This design was run with modified .lib files in place of the original ASAP7 PDK's. Gate delays, capacitances and power were changed (see the excerpt below), so these are not the results of the original ASAP7. The PDK's .lef, .gds and wire RC files are unchanged.

## src/rtl/ghost_motion_ctrl.sv

```systemverilog
// ---------------------------------------------------------------------------
// ghost_motion_ctrl
//
// Per-frame motion sequencer for the ghost sprite. On every startOfFrame
// pulse it advances a small FSM (IDLE / PATROL / STUNNED) and updates the
// sprite top-left position and facing direction. The ghost patrols between
// X_MIN and X_MAX, reversing at each wall. After a collision it freezes for
// STUN_FRAMES frames, then resumes in the opposite direction.
//
// Ports
//   clk           in   pixel clock
//   resetN        in   asynchronous, active-low reset
//   startOfFrame  in   one-cycle pulse per video frame
//   enable        in   game running; only looked at on startOfFrame
//   collision     in   ghost/player overlap, any cycle, any length
//   topLeft_x     out  sprite top-left x (registered)
//   topLeft_y     out  sprite top-left y (constant INIT_Y)
//   x_direction   out  0 = moving right, 1 = moving left (mirrored bitmap)
//   stunned       out  high while the ghost is frozen after a collision
// ---------------------------------------------------------------------------
module ghost_motion_ctrl #(
    parameter int unsigned INIT_X      = 100,
    parameter int unsigned INIT_Y      = 200,
    parameter int unsigned X_MIN       = 0,
    parameter int unsigned X_MAX       = 608,
    parameter int unsigned SPEED       = 2,
    parameter int unsigned STUN_FRAMES = 30
) (
    input  logic        clk,
    input  logic        resetN,
    input  logic        startOfFrame,
    input  logic        enable,
    input  logic        collision,
    output logic [31:0] topLeft_x,
    output logic [31:0] topLeft_y,
    output logic        x_direction,
    output logic        stunned
);

    localparam int unsigned CNT_W = (STUN_FRAMES > 1) ? $clog2(STUN_FRAMES) : 1;

    localparam logic [31:0]      INIT_X_W   = 32'(INIT_X);
    localparam logic [31:0]      INIT_Y_W   = 32'(INIT_Y);
    localparam logic [31:0]      X_MIN_W    = 32'(X_MIN);
    localparam logic [31:0]      X_MAX_W    = 32'(X_MAX);
    localparam logic [31:0]      SPEED_W    = 32'(SPEED);
    localparam logic [CNT_W-1:0] STUN_LAST  = CNT_W'(STUN_FRAMES - 1);

    typedef enum logic [1:0] {
        ST_IDLE    = 2'd0,
        ST_PATROL  = 2'd1,
        ST_STUNNED = 2'd2
    } state_e;

    state_e           state_q,      state_d;
    logic [31:0]      x_q,          x_d;
    logic             dir_q,        dir_d;
    logic             stunned_q,    stunned_d;
    logic [CNT_W-1:0] stun_cnt_q,   stun_cnt_d;
    logic             coll_latch_q, coll_latch_d;

    // A collision seen in the SOF cycle itself still counts for this frame.
    logic hit;
    assign hit = coll_latch_q | collision;

    always_comb begin
        // NOTE: every signal gets a hold default before any branch, so no
        // path through the block can leave one unassigned and infer a latch.
        state_d      = state_q;
        x_d          = x_q;
        dir_d        = dir_q;
        stunned_d    = stunned_q;
        stun_cnt_d   = stun_cnt_q;
        coll_latch_d = coll_latch_q | collision;

        if (startOfFrame) begin
            // The latch is consumed by every frame, whatever the state.
            coll_latch_d = 1'b0;

            case (state_q)
                ST_IDLE: begin
                    // Entering PATROL does not move the sprite this frame.
                    if (enable) state_d = ST_PATROL;
                end

                ST_PATROL: begin
                    if (!enable) begin
                        state_d = ST_IDLE;
                    end else if (hit) begin
                        // Collision beats a wall flip on the same frame.
                        state_d    = ST_STUNNED;
                        stun_cnt_d = STUN_LAST;
                        stunned_d  = 1'b1;
                    end else if (!dir_q) begin
                        if (x_q + SPEED_W >= X_MAX_W) begin
                            x_d   = X_MAX_W;
                            dir_d = 1'b1;
                        end else begin
                            x_d = x_q + SPEED_W;
                        end
                    end else begin
                        // Compare before subtracting so x never wraps below X_MIN.
                        if (x_q <= X_MIN_W + SPEED_W) begin
                            x_d   = X_MIN_W;
                            dir_d = 1'b0;
                        end else begin
                            x_d = x_q - SPEED_W;
                        end
                    end
                end

                ST_STUNNED: begin
                    if (!enable) begin
                        state_d    = ST_IDLE;
                        stunned_d  = 1'b0;
                        stun_cnt_d = '0;
                    end else if (stun_cnt_q == '0) begin
                        state_d   = ST_PATROL;
                        dir_d     = ~dir_q;
                        stunned_d = 1'b0;
                    end else begin
                        stun_cnt_d = stun_cnt_q - 1'b1;
                    end
                end

                default: begin
                    state_d   = ST_IDLE;
                    stunned_d = 1'b0;
                end
            endcase
        end
    end

    // NOTE: sequential state uses non-blocking assignments so every flop
    // samples the pre-edge value of every other flop.
    always_ff @(posedge clk or negedge resetN) begin
        if (!resetN) begin
            state_q      <= ST_IDLE;
            x_q          <= INIT_X_W;
            dir_q        <= 1'b0;
            stunned_q    <= 1'b0;
            stun_cnt_q   <= '0;
            coll_latch_q <= 1'b0;
        end else begin
            state_q      <= state_d;
            x_q          <= x_d;
            dir_q        <= dir_d;
            stunned_q    <= stunned_d;
            stun_cnt_q   <= stun_cnt_d;
            coll_latch_q <= coll_latch_d;
        end
    end

    assign topLeft_x   = x_q;
    assign topLeft_y   = INIT_Y_W;   // the ghost never moves vertically
    assign x_direction = dir_q;
    assign stunned     = stunned_q;

endmodule
```

## config.mk

```make
export PLATFORM = asap7
export DESIGN_NAME = ghost_motion_ctrl
export DESIGN_NICKNAME = d
export VERILOG_FILES = /design/src/rtl/ghost_motion_ctrl.sv
export SDC_FILE = /design/constraint.sdc
export NUM_CORES = 1
export LEC_CHECK = 0
export BC_NLDM_LIB_FILES = /design/modified/asap7sc7p5t_AO_RVT_FF_nldm_211120.lib /design/modified/asap7sc7p5t_INVBUF_RVT_FF_nldm_220122.lib /design/modified/asap7sc7p5t_OA_RVT_FF_nldm_211120.lib /design/modified/asap7sc7p5t_SIMPLE_RVT_FF_nldm_211120.lib /design/modified/asap7sc7p5t_SEQ_RVT_FF_nldm_220123.lib
export BUFFER_PORTS_ARGS = -buffer_cell BUFx3_ASAP7_75t_R
export CELL_PAD_IN_SITES_DETAIL_PLACEMENT = 1
export CELL_PAD_IN_SITES_GLOBAL_PLACEMENT = 2
export CORE_ASPECT_RATIO = 1.1
export CORE_MARGIN = 1
export CORE_UTILIZATION = 39
export CORNER = BC
export DETAILED_ROUTE_END_ITERATION = 10
export PLACE_DENSITY_LB_ADDON = 0.1
export SYNTH_ARGS = -nofsm -noshare
export SYNTH_HDL_FRONTEND = slang
export SYNTH_SLANG_ARGS = --single-unit
```

## constraint.sdc

```tcl
# times in ps, capacitances in fF
create_clock -name clk -period 900 [get_ports clk]
set_clock_uncertainty 20 [all_clocks]
set_input_delay 45 -clock clk [delete_from_list [all_inputs] [get_ports clk]]
set_output_delay 45 -clock clk [all_outputs]
set_load 0.5 [all_outputs]
```

## asap7_excerpts/config.mk

```make
# Some lines of asap7/config.mk
# A value set with ?= is a default, which the design's own settings replace.
export DONT_USE_CELLS          = *x1p*_ASAP7* *xp*_ASAP7*
export DONT_USE_CELLS          += SDF* ICG*
export IO_PLACER_H             ?= M4
export IO_PLACER_V             ?= M5
export MIN_ROUTING_LAYER       ?= M2
export MIN_CLK_ROUTING_LAYER   ?= M4
export MAX_ROUTING_LAYER       ?= M7
```

## asap7_excerpts/tech.lef

```lef
# Some lines of asap7/lef/asap7_tech_1x_201209.lef
LAYER M1
  TYPE ROUTING ;
  DIRECTION VERTICAL ;
  PITCH 0.036 ;
  WIDTH 0.018 ;
END M1
LAYER M2
  TYPE ROUTING ;
  DIRECTION HORIZONTAL ;
  WIDTH 0.018 ;
  PITCH 0.045 0.036 ;
END M2
LAYER M3
  TYPE ROUTING ;
  DIRECTION VERTICAL ;
  PITCH 0.036 ;
  WIDTH 0.018 ;
END M3
LAYER M4
  TYPE ROUTING ;
  DIRECTION HORIZONTAL ;
  PITCH 0.048 ;
  WIDTH 0.024 ;
END M4
LAYER M5
  TYPE ROUTING ;
  DIRECTION VERTICAL ;
  PITCH 0.048 ;
  WIDTH 0.024 ;
END M5
LAYER M6
  TYPE ROUTING ;
  DIRECTION HORIZONTAL ;
  PITCH 0.064 ;
  WIDTH 0.032 ;
END M6
LAYER M7
  TYPE ROUTING ;
  DIRECTION VERTICAL ;
  PITCH 0.064 ;
  WIDTH 0.032 ;
  TYPE ROUTING ;
  DIRECTION VERTICAL ;
END M7
# Some lines of asap7/lef/asap7sc7p5t_28_R_1x_220121a.lef
SITE asap7sc7p5t
  CLASS CORE ;
  SIZE 0.054 BY 0.270 ;
END asap7sc7p5t
```

## asap7_excerpts/setRC.tcl

```tcl
# Some lines of asap7/setRC.tcl
# Resistance in kohm and capacitance in fF, per um of wire. Final timing uses extracted values instead.
set_layer_rc -layer M2 -resistance 4.62311E-02 -capacitance 1.84542E-01
set_layer_rc -layer M3 -resistance 3.63251E-02 -capacitance 1.53955E-01
set_layer_rc -layer M4 -resistance 2.03083E-02 -capacitance 1.89434E-01
set_layer_rc -layer M5 -resistance 1.93005E-02 -capacitance 1.71593E-01
set_layer_rc -layer M6 -resistance 1.18619E-02 -capacitance 1.76146E-01
set_layer_rc -layer M7 -resistance 1.25311E-02 -capacitance 1.47030E-01
set_wire_rc -signal -resistance 3.23151E-02 -capacitance 1.73323E-01
set_wire_rc -clock -resistance 5.13971E-02 -capacitance 1.44549E-01
```

## asap7_excerpts/modified/cells.lib

```liberty
/* modified .lib: these are not the original PDK's values */
/* Excerpt of the modified library that the flow read. Cells: for some kinds of gate, the type with
   the most total area after synthesis of run 1. Some cells of the worst setup path after layout of
   run 1 are included. Delay tables are given for some arcs of that path, cut to the rows and
   columns near its slews and loads. Further tables are examples, with their first few index points
   only. All files have the units and conditions of the first. Everything else is left out. */
/* /design/modified/asap7sc7p5t_AO_RVT_FF_nldm_211120.lib (modified) */
library (asap7sc7p5t_AO_RVT_FF_nldm_211120) {
  delay_model : table_lookup;
  capacitive_load_unit (1,ff);
  leakage_power_unit : "1pW";
  time_unit : "1ps";
  voltage_unit : "1V";
  nom_voltage : 0.77;
  lu_table_template (delay_template_7x7_x1) {
    variable_1 : input_net_transition;
    variable_2 : total_output_net_capacitance;
  }
  cell (AO21x1_ASAP7_75t_R) {
    area : 0.08748;
    leakage_power () {
      value : 68.8927;
    }
    pin (Y) {
      direction : output;
      function : "(A1 * A2) + (B)";
      max_capacitance : 46.08;
      timing () {
        related_pin : "A1";
        timing_sense : positive_unate;
        timing_type : combinational;
        cell_rise (delay_template_7x7_x1) {
          index_1 ("5, 10");
          index_2 ("0.72, 1.44, 2.88");
          values ( \
            "9.47523, 11.2232, 14.3541", \
            "10.1499, 11.9007, 15.0275" \
          );
        }
      }
    }
    pin (A1) {
      direction : input;
      capacitance : 0.657208;
      rise_capacitance : 0.657208;
      fall_capacitance : 0.648293;
    }
    pin (A2) {
      direction : input;
      capacitance : 0.672223;
      rise_capacitance : 0.672223;
      fall_capacitance : 0.672041;
    }
    pin (B) {
      direction : input;
      capacitance : 0.672531;
      rise_capacitance : 0.664427;
      fall_capacitance : 0.672531;
    }
  }
}
/* /design/modified/asap7sc7p5t_INVBUF_RVT_FF_nldm_220122.lib (modified) */
library (asap7sc7p5t_INVBUF_RVT_FF_nldm_211120) {
  lu_table_template (delay_template_7x7_x1) {
    variable_1 : input_net_transition;
    variable_2 : total_output_net_capacitance;
  }
  power_lut_template (power_template_7x7_x1) {
    variable_1 : input_transition_time;
    variable_2 : total_output_net_capacitance;
  }
  cell (BUFx2_ASAP7_75t_R) {
    area : 0.0729;
    leakage_power () {
      value : 114.812;
    }
    pin (Y) {
      direction : output;
      function : "A";
      max_capacitance : 92.16;
      timing () {
        related_pin : "A";
        timing_sense : positive_unate;
        timing_type : combinational;
        cell_rise (delay_template_7x7_x1) {
          index_1 ("5, 10");
          index_2 ("1.44, 2.88");
          values ( \
            "9.49642, 11.2079", \
            "10.6375, 12.3446" \
          );
        }
      }
      internal_power () {
        related_pin : "A";
        rise_power (power_template_7x7_x1) {
          index_1 ("5, 10, 20");
          index_2 ("1.44, 2.88");
          values ( \
            "0.13969, 0.146065", \
            "0.135509, 0.14106", \
            "0.131959, 0.135837" \
          );
        }
      }
    }
    pin (A) {
      direction : input;
      capacitance : 0.571272;
      rise_capacitance : 0.571272;
      fall_capacitance : 0.570939;
    }
  }
  cell (INVx1_ASAP7_75t_R) {
    area : 0.04374;
    leakage_power () {
      value : 43.3795;
    }
    pin (Y) {
      direction : output;
      function : "!A";
      max_capacitance : 46.08;
      timing () {
        related_pin : "A";
        timing_sense : negative_unate;
        timing_type : combinational;
        cell_rise (delay_template_7x7_x1) {
          index_1 ("20, 40, 80");
          index_2 ("2.88, 5.76");
          values ( \
            "19.4499, 28.6503", \
            "25.9432, 37.0364", \
            "34.9218, 49.856" \
          );
        }
      }
    }
    pin (A) {
      direction : input;
      capacitance : 0.615344;
      rise_capacitance : 0.61531;
      fall_capacitance : 0.615344;
    }
  }
}
/* /design/modified/asap7sc7p5t_OA_RVT_FF_nldm_211120.lib (modified) */
library (asap7sc7p5t_OA_RVT_FF_nldm_211120) {
  lu_table_template (delay_template_7x7_x1) {
    variable_1 : input_net_transition;
    variable_2 : total_output_net_capacitance;
  }
  cell (OA21x2_ASAP7_75t_R) {
    area : 0.10206;
    leakage_power () {
      value : 142.072;
    }
    pin (Y) {
      direction : output;
      function : "(A1 * B) + (A2 * B)";
      max_capacitance : 92.16;
      timing () {
        related_pin : "A1";
        timing_sense : positive_unate;
        timing_type : combinational;
        cell_rise (delay_template_7x7_x1) {
          index_1 ("5, 10, 20");
          index_2 ("1.44, 2.88, 5.76");
          values ( \
            "21.4609, 24.9333, 30.8811", \
            "23.4663, 26.9394, 32.8826", \
            "27.311, 30.7484, 36.6795" \
          );
        }
      }
    }
    pin (A1) {
      direction : input;
      capacitance : 0.445217;
      rise_capacitance : 0.439286;
      fall_capacitance : 0.445217;
    }
    pin (A2) {
      direction : input;
      capacitance : 0.466913;
      rise_capacitance : 0.466913;
      fall_capacitance : 0.466863;
    }
    pin (B) {
      direction : input;
      capacitance : 0.458151;
      rise_capacitance : 0.458151;
      fall_capacitance : 0.453061;
    }
  }
}
/* /design/modified/asap7sc7p5t_SIMPLE_RVT_FF_nldm_211120.lib (modified) */
library (asap7sc7p5t_SIMPLE_RVT_FF_nldm_250407) {
  lu_table_template (delay_template_7x7) {
    variable_1 : input_net_transition;
    variable_2 : total_output_net_capacitance;
  }
  power_lut_template (power_template_7x7) {
    variable_1 : input_transition_time;
    variable_2 : total_output_net_capacitance;
  }
  cell (AND3x1_ASAP7_75t_R) {
    area : 0.08748;
    cell_leakage_power : 109.62;
    leakage_power () {
      value : 109.62;
    }
    pin (Y) {
      direction : output;
      function : "(A * B * C)";
      max_capacitance : 46.08;
      internal_power () {
        related_pin : "C";
        rise_power (power_template_7x7) {
          index_1 ("5, 10");
          index_2 ("0.72, 1.44");
          values ( \
            "0.278836, 0.286408", \
            "0.270614, 0.278105" \
          );
        }
      }
    }
    pin (A) {
      direction : input;
      capacitance : 0.496525;
      rise_capacitance : 0.495841;
      fall_capacitance : 0.496525;
    }
    pin (B) {
      direction : input;
      capacitance : 0.46546;
      rise_capacitance : 0.46546;
      fall_capacitance : 0.45697;
    }
    pin (C) {
      direction : input;
      capacitance : 0.490517;
      rise_capacitance : 0.490517;
      fall_capacitance : 0.481443;
    }
  }
  cell (AND4x1_ASAP7_75t_R) {
    area : 0.10206;
    pin (Y) {
      direction : output;
      function : "(A * B * C * D)";
      max_capacitance : 46.08;
      timing () {
        related_pin : "D";
        timing_sense : positive_unate;
        timing_type : combinational;
        cell_rise (delay_template_7x7) {
          index_1 ("20, 40");
          index_2 ("2.88, 5.76");
          values ( \
            "36.4549, 46.3694", \
            "38.3277, 48.3415" \
          );
        }
      }
    }
    pin (A) {
      direction : input;
      capacitance : 0.499768;
      rise_capacitance : 0.498855;
      fall_capacitance : 0.499768;
    }
    pin (B) {
      direction : input;
      capacitance : 0.466533;
      rise_capacitance : 0.466533;
      fall_capacitance : 0.45852;
    }
    pin (C) {
      direction : input;
      capacitance : 0.465204;
      rise_capacitance : 0.465204;
      fall_capacitance : 0.45648;
    }
    pin (D) {
      direction : input;
      capacitance : 0.478843;
      rise_capacitance : 0.478843;
      fall_capacitance : 0.469564;
    }
  }
  cell (AND5x1_ASAP7_75t_R) {
    area : 0.11664;
    pin (Y) {
      direction : output;
      function : "(A * B * C * D * E)";
      max_capacitance : 368.64;
      timing () {
        related_pin : "E";
        timing_sense : positive_unate;
        timing_type : combinational;
        cell_rise (delay_template_7x7) {
          index_1 ("10, 20, 40");
          index_2 ("5.76, 11.52, 23.04, 46.08");
          values ( \
            "51.7987, 70.5744, 106.541, 177.82", \
            "52.993, 71.7677, 107.74, 179.021", \
            "54.7626, 73.6014, 109.573, 180.853" \
          );
        }
      }
    }
    pin (A) {
      direction : input;
      capacitance : 0.429994;
      rise_capacitance : 0.428575;
      fall_capacitance : 0.429994;
    }
    pin (B) {
      direction : input;
      capacitance : 0.39599;
      rise_capacitance : 0.39599;
      fall_capacitance : 0.38829;
    }
    pin (C) {
      direction : input;
      capacitance : 0.394916;
      rise_capacitance : 0.394916;
      fall_capacitance : 0.38653;
    }
    pin (D) {
      direction : input;
      capacitance : 0.394671;
      rise_capacitance : 0.394671;
      fall_capacitance : 0.385825;
    }
    pin (E) {
      direction : input;
      capacitance : 0.425908;
      rise_capacitance : 0.425908;
      fall_capacitance : 0.416402;
    }
  }
  cell (NAND2x1_ASAP7_75t_R) {
    area : 0.08748;
    cell_leakage_power : 104.423;
    leakage_power () {
      value : 104.423;
    }
    pin (Y) {
      direction : output;
      function : "(!A) + (!B)";
      max_capacitance : 46.08;
      timing () {
        related_pin : "A";
        timing_sense : negative_unate;
        timing_type : combinational;
        cell_rise (delay_template_7x7) {
          index_1 ("5, 10, 20");
          index_2 ("0.72, 1.44");
          values ( \
            "9.53858, 12.0014", \
            "11.5546, 14.0321", \
            "15.122, 18.0698" \
          );
        }
      }
    }
    pin (A) {
      direction : input;
      capacitance : 0.884764;
      rise_capacitance : 0.884764;
      fall_capacitance : 0.857154;
    }
    pin (B) {
      direction : input;
      capacitance : 0.886051;
      rise_capacitance : 0.884731;
      fall_capacitance : 0.886051;
    }
  }
  cell (NOR2x1_ASAP7_75t_R) {
    area : 0.08748;
    cell_leakage_power : 50.0015;
    leakage_power () {
      value : 50.0015;
    }
    pin (Y) {
      direction : output;
      function : "(!A * !B)";
      max_capacitance : 46.08;
      timing () {
        related_pin : "A";
        timing_sense : negative_unate;
        timing_type : combinational;
        cell_rise (delay_template_7x7) {
          index_1 ("5, 10");
          index_2 ("0.72, 1.44");
          values ( \
            "6.17799, 7.89804", \
            "7.28769, 9.06264" \
          );
        }
      }
    }
    pin (A) {
      direction : input;
      capacitance : 0.969602;
      rise_capacitance : 0.936948;
      fall_capacitance : 0.969602;
    }
    pin (B) {
      direction : input;
      capacitance : 0.982729;
      rise_capacitance : 0.982729;
      fall_capacitance : 0.980985;
    }
  }
  cell (OR4x1_ASAP7_75t_R) {
    area : 0.10206;
    cell_leakage_power : 60.7782;
    leakage_power () {
      value : 60.7782;
    }
    pin (Y) {
      direction : output;
      function : "(A) + (B) + (C) + (D)";
      max_capacitance : 46.08;
      timing () {
        related_pin : "A";
        timing_sense : positive_unate;
        timing_type : combinational;
        cell_rise (delay_template_7x7) {
          index_1 ("5, 10, 20");
          index_2 ("0.72, 1.44, 2.88");
          values ( \
            "13.8954, 16.7644, 22.145", \
            "15.8808, 18.7532, 24.1496", \
            "18.6176, 21.5473, 26.9896" \
          );
        }
      }
    }
    pin (A) {
      direction : input;
      capacitance : 0.518975;
      rise_capacitance : 0.518975;
      fall_capacitance : 0.51775;
    }
    pin (B) {
      direction : input;
      capacitance : 0.48478;
      rise_capacitance : 0.475694;
      fall_capacitance : 0.48478;
    }
    pin (C) {
      direction : input;
      capacitance : 0.483744;
      rise_capacitance : 0.473736;
      fall_capacitance : 0.483744;
    }
    pin (D) {
      direction : input;
      capacitance : 0.49805;
      rise_capacitance : 0.487169;
      fall_capacitance : 0.49805;
    }
  }
  cell (TIEHIx1_ASAP7_75t_R) {
    area : 0.04374;
    cell_leakage_power : 1.41835;
    leakage_power () {
      value : 1.41835;
    }
    pin (H) {
      direction : output;
      function : "1";
    }
  }
  cell (XNOR2x2_ASAP7_75t_R) {
    area : 0.16038;
    cell_leakage_power : 271.682;
    leakage_power () {
      value : 271.682;
    }
    pin (Y) {
      direction : output;
      function : "(A * B) + (!A * !B)";
      max_capacitance : 92.16;
      timing () {
        related_pin : "B";
        timing_sense : non_unate;
        timing_type : combinational;
        cell_rise (delay_template_7x7) {
          index_1 ("20, 40, 80");
          index_2 ("1.44, 2.88, 5.76");
          values ( \
            "19.0182, 20.7847, 23.9593", \
            "21.8275, 23.5958, 26.772", \
            "25.8845, 27.6618, 30.8386" \
          );
        }
      }
    }
    pin (A) {
      direction : input;
      capacitance : 1.158;
      rise_capacitance : 1.15114;
      fall_capacitance : 1.158;
    }
    pin (B) {
      direction : input;
      capacitance : 1.08534;
      rise_capacitance : 1.08534;
      fall_capacitance : 0.982492;
    }
  }
}
/* /design/modified/asap7sc7p5t_SEQ_RVT_FF_nldm_220123.lib (modified) */
library (asap7sc7p5t_SEQ_RVT_FF_nldm_220123) {
  lu_table_template (delay_template_7x7) {
    variable_1 : input_net_transition;
    variable_2 : total_output_net_capacitance;
  }
  power_lut_template (passive_power_template_7x1) {
    variable_1 : input_transition_time;
  }
  cell (DFFASRHQNx1_ASAP7_75t_R) {
    area : 0.37908;
    leakage_power () {
      value : 162.07;
    }
    pin (QN) {
      direction : output;
      function : "IQN";
      max_capacitance : 46.08;
      timing () {
        related_pin : "CLK";
        timing_sense : non_unate;
        timing_type : rising_edge;
        cell_fall (delay_template_7x7) {
          index_1 ("10, 20, 40");
          index_2 ("1.44, 2.88, 5.76, 11.52");
          values ( \
            "30.2241, 34.772, 41.7059, 52.8913", \
            "32.2372, 36.7914, 43.7256, 54.909", \
            "35.2229, 39.7704, 46.7103, 57.9005" \
          );
        }
      }
    }
    pin (CLK) {
      direction : input;
      capacitance : 0.417616;
      rise_capacitance : 0.417616;
      fall_capacitance : 0.417455;
      internal_power () {
        when : "(!D * !RESETN * !SETN * !QN)";
        rise_power (passive_power_template_7x1) {
          index_1 ("5, 10");
          values ( \
            "0.237495, 0.234059" \
          );
        }
      }
    }
    pin (D) {
      direction : input;
      capacitance : 0.517446;
      rise_capacitance : 0.517446;
      fall_capacitance : 0.515024;
    }
    pin (RESETN) {
      direction : input;
      capacitance : 0.666414;
      rise_capacitance : 0.666414;
      fall_capacitance : 0.664251;
    }
    pin (SETN) {
      direction : input;
      capacitance : 0.966502;
      rise_capacitance : 0.964551;
      fall_capacitance : 0.966502;
    }
    ff (IQN,IQNN) {
      clear : "!SETN";
      clocked_on : "CLK";
      next_state : "!D";
      preset : "!RESETN";
    }
  }
}
```

(results with the modified .lib)
The excerpt's cells in the synthesized netlist of run 1
Instances and area: DFFASRHQNx1 (number 41, total area 15.542 µm²); BUFx2 (number 58, total area 4.228 µm²); AND3x1 (number 31, total area 2.712 µm²); XNOR2x2 (number 15, total area 2.406 µm²); OA21x2 (number 23, total area 2.347 µm²); AO21x1 (number 25, total area 2.187 µm²); OR4x1 (number 21, total area 2.143 µm²); NOR2x1 (number 24, total area 2.100 µm²); INVx1 (number 45, total area 1.968 µm²); AND4x1 (number 18, total area 1.837 µm²); NAND2x1 (number 11, total area 0.962 µm²); AND5x1 (number 5, total area 0.583 µm²); TIEHIx1 (number 1, total area 0.044 µm²); types not in the excerpt (22) (number 105, total area 11.387 µm²); total (number 423, total area 50.447 µm²).

Cell delays on the worst setup path of the routed design of run 1
With extracted wires. A load is pins plus wire; the timer also models wire resistance, so a delay can differ from the table's value at that load.

Path kind: reg-to-reg. Launch clock arrival: 31.0 ps.

Arcs: DFFASRHQNx1 (timing arc CLK to QN, edges rise to fall, wire delay to the input 0.0 ps, input transition 14.0 ps, fanout 5, load capacitance 3.65 fF, cell delay 37.3 ps); INVx1 (timing arc A to Y, edges fall to rise, wire delay to the input 0.3 ps, input transition 22.9 ps, fanout 5, load capacitance 2.90 fF, cell delay 20.4 ps); AND2x2 (timing arc B to Y, edges rise to rise, wire delay to the input 0.2 ps, input transition 27.0 ps, fanout 4, load capacitance 2.30 fF, cell delay 25.2 ps); AND5x1 (timing arc E to Y, edges rise to rise, wire delay to the input 0.1 ps, input transition 13.4 ps, fanout 29, load capacitance 22.88 fF, cell delay 103.7 ps); AND4x1 (timing arc A to Y, edges rise to rise, wire delay to the input 1.8 ps, input transition 175.1 ps, fanout 6, load capacitance 4.15 fF, cell delay 62.2 ps); AND4x1 (timing arc D to Y, edges rise to rise, wire delay to the input 0.6 ps, input transition 38.7 ps, fanout 5, load capacitance 3.44 fF, cell delay 39.9 ps); AND5x1 (timing arc E to Y, edges rise to rise, wire delay to the input 0.5 ps, input transition 32.4 ps, fanout 2, load capacitance 1.73 fF, cell delay 40.9 ps); XNOR2x2 (timing arc B to Y, edges rise to rise, wire delay to the input 0.1 ps, input transition 21.6 ps, fanout 1, load capacitance 0.52 fF, cell delay 18.1 ps); AND2x2 (timing arc B to Y, edges rise to rise, wire delay to the input 0.0 ps, input transition 5.0 ps, fanout 1, load capacitance 0.59 fF, cell delay 15.4 ps).

Arrival: 398.0 ps. Required time: 901.3 ps. Setup slack: 503.3 ps.

(results with the modified .lib)
==> metrics.yaml, run 1 <==
status: "finished, final reports clean"
cpMaxStageDelayCell: "AND5x1"
whs_ps: 2.05
rr_startpoint: "state_q[0]$_DFFE_PN0P_"
power_frac_clock: 0.112
cp_top_family: "simple AND/OR/NAND/NOR gates"
criticalPathCategory: "reg2reg"
slew_headroom: 0.450
utilization: 0.445
reg2reg_slack_ps: 503
critical_path_required_ps: 901
insertion_delay_ps: 32
grt_pass1_vias: 3614
ios: 71
synth_top_cell_by_area: "DFFASRHQNx1"
rows: 43
fp.dieArea_sq_um: 179
grtUsageTotal: 0.0760
hold_path_class: "in2async"
cp-startpoint: "state_q[0]$_DFFE_PN0P_"
tritoncts: "done"
final_hold_viol_count: 0
grt-ovfl-total: 0
routed_wirelength_um: 1130
startpoint_type: "flip-flop"
timing.final.max_slew_violations: 0
ys_ff_latch: 41
layout.nets: 483
fin_crit_sh: 0.441
r2r.worst_path.cells: 8
setup_violations: 0
powerDensity_nw_per_um2: 6280
die_h_um: 13.9
irDropWorstVdd_uv: 2030
clk_pin_slew_ps: 14
end_kind: "flip-flop"
cp.depth: 8
dr_total_vias: 3941
pre_cts_slack_ps: 506
first_pass_iters: 4
worst_pin_slew_ps: 176
grt_max_degree: 42
syn-cell-area_sq_um: 50.4
drive_gt1_frac: 0.267
cts-root-buf: "BUFx4"
drc_errors: 0
synth.most_common_cell: "BUFx2"
synthTopCellsByCount: "BUFx2 (58), INVx1 (45), DFFASRHQNx1 (41)"
p_comb_frac: 0.458
wl_per_cell_um: 1.99
p_switching_w: 0.000168
cts.sinks: 41
via_per_inst: 6.98
synth.top_cell.area_share: 0.308
path_cells: "INVx1 -> AND2x2 -> AND5x1 -> AND4x1 -> AND4x1 -> AND5x1 -> XNOR2x2 -> AND2x2"
worstPathArrival_ps: 398
fin_ws_ps: 503
antenna_cells: 0
setup_tns_ps: 0
crit_buf_inv: 1
syn_avg_cell_area_sq_um: 0.119
grt_pass1_wl_um: 1780
ys_top_cells_by_area: "DFFASRHQNx1 (31%), BUFx2 (8.4%), AND3x1 (5.4%), XNOR2x2 (4.8%), AND2x2 (4.7%)"
maxCapViolCount: 0
r2r-end: "topLeft_x[24]$_DFFE_PN0P_"
portBuffers: 37
seq_power_share: 0.431
die_w_um: 12.8
cellLeakagePower_nw: 35.4
area_growth_pct: 10.6
coreArea_sq_um: 125
drtAntennaViolNets: 0
place.detailed.hpwl_um: 839
fin_crit_ps: 397
cts_buffers: 5
gp_congestion: 0.545
postCtsSetupRepairBufs: 0
drt-initial-drc-count: 84
cts_resized: 0
synthDistinctLibCells: 35
critPathMaxStageDelay_ps: 104
htreeDepth: 2
endpoint: "topLeft_x[24]$_DFFE_PN0P_"
cp_max_fo: 29
ys.flop_type: "DFFASRHQNx1"
ys_seq_area_frac: 0.308
fmax_ghz: 2.52
p_int_w: 0.000182
rsz0062_at_grt: "false"
netlist_instances: 423
start_util: 0.402
synth_warnings: 1
ys_async_sr_fraction: 1.00
cts_buffer_depth: 2
p_sw_frac: 0.479
hold_buffers: 0
## cell usage in the layout (no fill, tap or decap), drive strengths merged, types with 15 or more instances in the layout
cell type	n
INV	47
DFFASRHQN	41
OR3	19
BUF	43
OR4	21
XNOR2	15
OA21	23
AO21	25
AND3	32
AND4	18
AND2	27
NOR2	24
TIELO	30
TIEHI	44
## flip-flops by register name (all words and copies together) (netlist names)
name,count
topLeft_x,31
stun_cnt_q,5
state_q,2
coll_latch_q,1
stunned,1
x_direction,1
## worst min-delay path by stage
stage | startpoint | endpoint | slack (ps) | cells past startpoint
6_report | resetN | topLeft_x[21]$_DFFE_PN0P_ | 2 | 1
5_1_grt | resetN | topLeft_x[21]$_DFFE_PN0P_ | 3 | 1
4_1_cts | resetN | topLeft_x[21]$_DFFE_PN0P_ | 4 | 1
3_5_place_dp | topLeft_x[31]$_DFFE_PN0P_ | topLeft_x[31]$_DFFE_PN0P_ | 9 | 1
3_3_place_gp | topLeft_x[31]$_DFFE_PN0P_ | topLeft_x[31]$_DFFE_PN0P_ | 8 | 1
2_1_floorplan | topLeft_x[31]$_DFFE_PN0P_ | topLeft_x[31]$_DFFE_PN0P_ | 6 | 1
## through the flow
stage / cell area [sq um] / instances / total power, W
floorplan: 53.6 / 495 / 0.000270
global placement: 54.8 / 557 / 0.000312
detailed placement: 54.8 / 557 / 0.000313
CTS: 55.8 / 565 / 0.000353
global route: 55.8 / 565 / 0.000370
finish: 55.8 / 565 / 0.000351
## area by class of cell
class / instances / area (sq um)
timing repair buffer: 37 / 3.24
clock inverter: 2 / 0.160
tie: 74 / 3.24
fill: 870 / 69.6
tap: 86 / 2.51
inverter: 45 / 1.97
sequential: 41 / 15.5
clock buffer: 6 / 0.831
multi-input combinational: 274 / 28.3
## power by group through the flow
| stage | Clock [W] | Combinational (W) | Sequential, W |
|---|---|---|---|
| after global routing | 0.0000425 | 0.000171 | 0.000156 |
| final | 0.0000392 | 0.000160 | 0.000151 |
| after detailed placement | 0 | 0.000161 | 0.000152 |
| after global placement | 0 | 0.000160 | 0.000152 |
| after CTS | 0.0000398 | 0.000162 | 0.000151 |
| after floorplan | 0 | 0.000159 | 0.000111 |
## kinds of logic after synthesis
logic type	synth area share
buffers and inverters	0.129
XOR/XNOR	0.0477
other	0.00173
AO/OA/AOI/OAI	0.190
flip-flops	0.308
AND/OR/NAND/NOR	0.324
## worst register-to-register path: stages (launching register included)
cell,delay (ps)
DFFASRHQNx1,37
INVx1,21
AND2x2,25
AND5x1,104
AND4x1,64
AND4x1,41
AND5x1,41
XNOR2x2,18
AND2x2,15
## metal layers
| layer | GRT usage | vias to the layer above | routed length (um) |
|---|---|---|---|
| M1 | - | 1481 | - |
| M2 | 0.179 | 2209 | 470 |
| M3 | 0.152 | 207 | 550 |
| M4 | 0.0204 | 44 | 76 |
| M5 | 0.0191 | 0 | 30 |
| M6 | 0 | 0 | 0 |
| M7 | 0 | - | 0 |
(Power assumes the default switching activity.)
==> inputs of run 2 (changes only) <==
- ABC_AREA: unset -> 1
- CORE_UTILIZATION: 39 -> 34
- clock period: 900 -> 320 ps (I/O delays scaled with it)
(results with the modified .lib)
==> metrics.yaml, run 2 <==
synth.most_common_cell: "NOR2x1"  # was BUFx2
first_pass_iters: 4  # unchanged
die_w_um: 14.9  # was 12.8 um
crit_buf_inv: 3  # was 1
timing.final.max_slew_violations: 0  # unchanged
critical_path_required_ps: 321  # was 901 ps
num-fill-cells: 1194  # was 870
layout_commonest_cell: "NOR2x1"  # was INVx1
ys_seq_area_frac: 0.249  # was 0.308
synthDistinctLibCells: 36  # was 35
p_sw_frac: 0.545  # was 0.479
dr_total_vias: 4327  # was 3941
drive_gt1_frac: 0.281  # was 0.267
cpMaxStageDelayCell: "DFFASRHQNx1"  # was AND5x1
top_usage_layer: "M2"  # unchanged
irDropWorstVdd_uv: 2880  # was 2030 uV
startpoint_type: "flip-flop"  # unchanged
synth_xor_xnor_area_share: 0.0771  # was 0.0477
grt_max_degree: 42  # unchanged
status: "finished, final reports clean"  # unchanged
r2r.worst_path.cells: 11  # was 8
grt_pass1_vias: 4294  # was 3614
synthTopCellsByCount: "NOR2x1 (100), INVx1 (66), NAND2x1 (52)"  # was BUFx2 (58), INVx1 (45), DFFASRHQNx1 (41)
drt-initial-drc-count: 69  # was 84
final_hold_viol_count: 0  # unchanged
die_h_um: 16.2  # was 13.9 um
tritoncts: "done"  # unchanged
area_growth_pct: 12.3  # was 10.6%
fin_crit_ps: 286  # was 397 ps
hold_depth: 5
via_per_inst: 6.07  # was 6.98
layout_common_cells: "NOR2x1 (100), INVx1 (66), NAND2x1 (52)"  # was INVx1 (45), TIEHIx1 (44), DFFASRHQNx1 (41)
layout.nets: 613  # was 483
hp-start: "enable"
portBuffers: 37  # unchanged
routed_wirelength_um: 1480  # was 1130 um
synthAdderAreaFrac: 0  # unchanged
syn_avg_cell_area_sq_um: 0.118  # was 0.119 sq um
hold_path_class: "in2reg"  # was in2async
path_cells: "INVx2 -> NOR2x1 -> AND3x1 -> NAND2x1 -> NOR2x1 -> NAND3x1 -> AOI21x1 -> NAND2x2 -> INVx4 -> BUFx3 -> AOI21x1"  # was INVx1 -> AND2x2 -> AND5x1 -> AND4x1 -> AND4x1 -> AND5x1 -> XNOR2x2 -> AND2x2
use_m2: 0.171  # was 0.179
critPathMaxStageDelay_ps: 42  # was 104 ps
synth_warnings: 1  # unchanged
syn-cell-area_sq_um: 62.4  # was 50.4 sq um
netlist_instances: 527  # was 423
coreArea_sq_um: 180  # was 125 sq um
ys_ff_latch: 41  # unchanged
ys_async_sr_fraction: 1.00  # unchanged
slew_headroom: 0.685  # was 0.450
fmax_ghz: 3.49  # was 2.52 GHz
synth.top_cell.area_share: 0.249  # was 0.308
grtUsageTotal: 0.0754  # was 0.0760
reg2reg_slack_ps: 34  # was 503 ps
setup_violations: 0  # unchanged
grt.m3_usage: 0.158  # was 0.152
utilization: 0.388  # was 0.445
p_int_w: 0.000560  # was 0.000182 W
cts.sinks: 41  # unchanged
hold-path-endpoint: "stun_cnt_q[2]$_DFFE_PN0P_"
synth_compound_area_frac: 0.177  # was 0.190
r2r-end: "topLeft_x[21]$_DFFE_PN0P_"  # was topLeft_x[24]$_DFFE_PN0P_
synthSimpleGateAreaFrac: 0.373  # was 0.324
largest_register_ffs: 31  # unchanged
powerDensity_nw_per_um2: 17600  # was 6280 nW/um^2
synth_top_cell_by_area: "DFFASRHQNx1"  # unchanged
end_kind: "flip-flop"  # unchanged
whs_ps: 2.28  # was 2.05 ps
fp.dieArea_sq_um: 242  # was 179 sq um
p_comb_frac: 0.600  # was 0.458
ios: 71  # unchanged
start_util: 0.346  # was 0.402
htreeDepth: 2  # unchanged
cellLeakagePower_nw: 45.6  # was 35.4 nW
p_switching_w: 0.000671  # was 0.000168 W
rsz0062_at_grt: "false"  # unchanged
worst_pin_slew_ps: 101  # was 176 ps
fin_total_pwr_w: 0.00123  # was 0.000351 W
grt_pass1_wl_um: 2290  # was 1780 um
drc_errors: 0  # unchanged
cts-root-buf: "BUFx4"  # unchanged
use_m4: 0.0165  # was 0.0204
ys_top_cells_by_area: "DFFASRHQNx1 (25%), NOR2x1 (14%), XOR2x2 (7.5%), NAND2x1 (7.3%), BUFx2 (5.3%)"  # was DFFASRHQNx1 (31%), BUFx2 (8.4%), AND3x1 (5.4%), XNOR2x2 (4.8%), AND2x2 (4.7%)
wl_per_cell_um: 2.07  # was 1.99 um
cp_top_family: "simple AND/OR/NAND/NOR gates"  # unchanged
place.detailed.hpwl_um: 1230  # was 839 um
cp_max_fo: 11  # was 29
drtAntennaViolNets: 0  # unchanged
cts_buffers: 5  # unchanged
seq_power_share: 0.311  # was 0.431
synth_comb_area_leader: "simple AND/OR/NAND/NOR gates"  # unchanged
power_frac_clock: 0.089  # was 0.112
gp_congestion: 0.543  # was 0.545
setup_tns_ps: 0  # unchanged
maxCapViolCount: 0  # unchanged
clk_pin_slew_ps: 14  # about the same
worstPathArrival_ps: 288  # was 398 ps
antenna_cells: 0  # unchanged
cts_buffer_depth: 2  # unchanged
rows: 52  # was 43
insertion_delay_ps: 32  # about the same
grt-ovfl-total: 0  # unchanged
criticalPathCategory: "reg2reg"  # unchanged
ys.flop_type: "DFFASRHQNx1"  # unchanged
rr_startpoint: "topLeft_x[9]$_DFFE_PN0P_"  # was state_q[0]$_DFFE_PN0P_
fin_crit_sh: 0.895  # was 0.441
-- run 2: changes by cell type after synthesis, sizes merged, moves of 17 or more --
| cell | change |
|---|---|
| OR4 | -18 |
| AOI21 | +22 |
| XOR2 | +29 |
| NOR2 | +94 |
| OR3 | -19 |
| AND2 | -17 |
| INV | +37 |
| NAND2 | +50 |
-- run 2: per-stage QoR --
stage | area (sq um) | setup WS [ps] | std cells
CTS | 70.1 | 31.1 | 713
global placement | 68.3 | 36.4 | 694
floorplan | 65.6 | 71.3 | 599
detailed placement | 68.3 | 33.4 | 694
global route | 70.1 | 20.8 | 713
finish | 70.1 | 33.7 | 713
-- run 2: final cells by class --
| type | count | area [sq um] | area share |
|---|---|---|---|
| Clock buffer | 7 | 0.860 | 0.0123 |
| Clock inverter | 1 | 0.102 | 0.00146 |
| Inverter | 82 | 3.92 | 0.0560 |
| Multi-Input combinational cell | 353 | 39.1 | 0.558 |
| Sequential cell | 41 | 15.5 | 0.222 |
| Tap cell | 104 | 3.03 | 0.0433 |
| Tie cell | 74 | 3.24 | 0.0462 |
| Timing Repair Buffer | 51 | 4.30 | 0.0614 |
-- run 2: how the worst max path moves through the flow --
stage / from / endpoint / slack [ps] / cells after the start
3_5_place_dp: topLeft_x[9]$_DFFE_PN0P_ / topLeft_x[21]$_DFFE_PN0P_ / 33 / 11
4_1_cts: topLeft_x[9]$_DFFE_PN0P_ / topLeft_x[21]$_DFFE_PN0P_ / 31 / 11
6_report: topLeft_x[9]$_DFFE_PN0P_ / topLeft_x[21]$_DFFE_PN0P_ / 34 / 11
3_3_place_gp: topLeft_x[9]$_DFFE_PN0P_ / topLeft_x[21]$_DFFE_PN0P_ / 36 / 11
2_1_floorplan: topLeft_x[2]$_DFFE_PN1P_ / topLeft_x[1]$_DFFE_PN0P_ / 71 / 12
5_1_grt: topLeft_x[9]$_DFFE_PN0P_ / topLeft_x[21]$_DFFE_PN0P_ / 21 / 11
-- run 2: repair_timing --
| action | in CTS | in global routing |
|---|---|---|
| hold buffers | 11 | 0 |
| setup buffers | 0 | 0 |
| endpoints found under the hold margin | 44 | 0 |
| resized for setup | 0 | 0 |
-- run 2: worst reg2reg max path, stage delays in order (launching register included) --
cell         delay [ps]
DFFASRHQNx1          42
INVx2                22
NOR2x1               13
AND3x1               19
NAND2x1              28
NOR2x1               16
NAND3x1              16
AOI21x1              17
NAND2x2              26
INVx4                27
BUFx3                22
AOI21x1               8
-- run 2: kinds of logic after synthesis --
family / Yosys count
AOI/OAI and AO/OA: 92
xor gates and xnor gates: 30
buffers and inverters: 131
DFF: 41
other: 2
and+or+nand+nor: 231
-- run 2: layer usage --
metal  wire length (um)  up-vias
M7                    0        -
M6                    0        0
M5                   44        0
M4                   59       45
M3                  739      139
M2                  633     2450
M1                    -     1693
-- run 2: power by group through the flow --
| stage | registers [W] | clock network (W) | logic [W] |
|---|---|---|---|
| 2_1_floorplan | 0.000302 | 0 | 0.000684 |
| 3_3_place_gp | 0.000386 | 0 | 0.000738 |
| 3_5_place_dp | 0.000387 | 0 | 0.000744 |
| 4_1_cts | 0.000384 | 0.000114 | 0.000749 |
| 5_1_grt | 0.000394 | 0.000118 | 0.000789 |
| 6_report | 0.000383 | 0.000109 | 0.000739 |
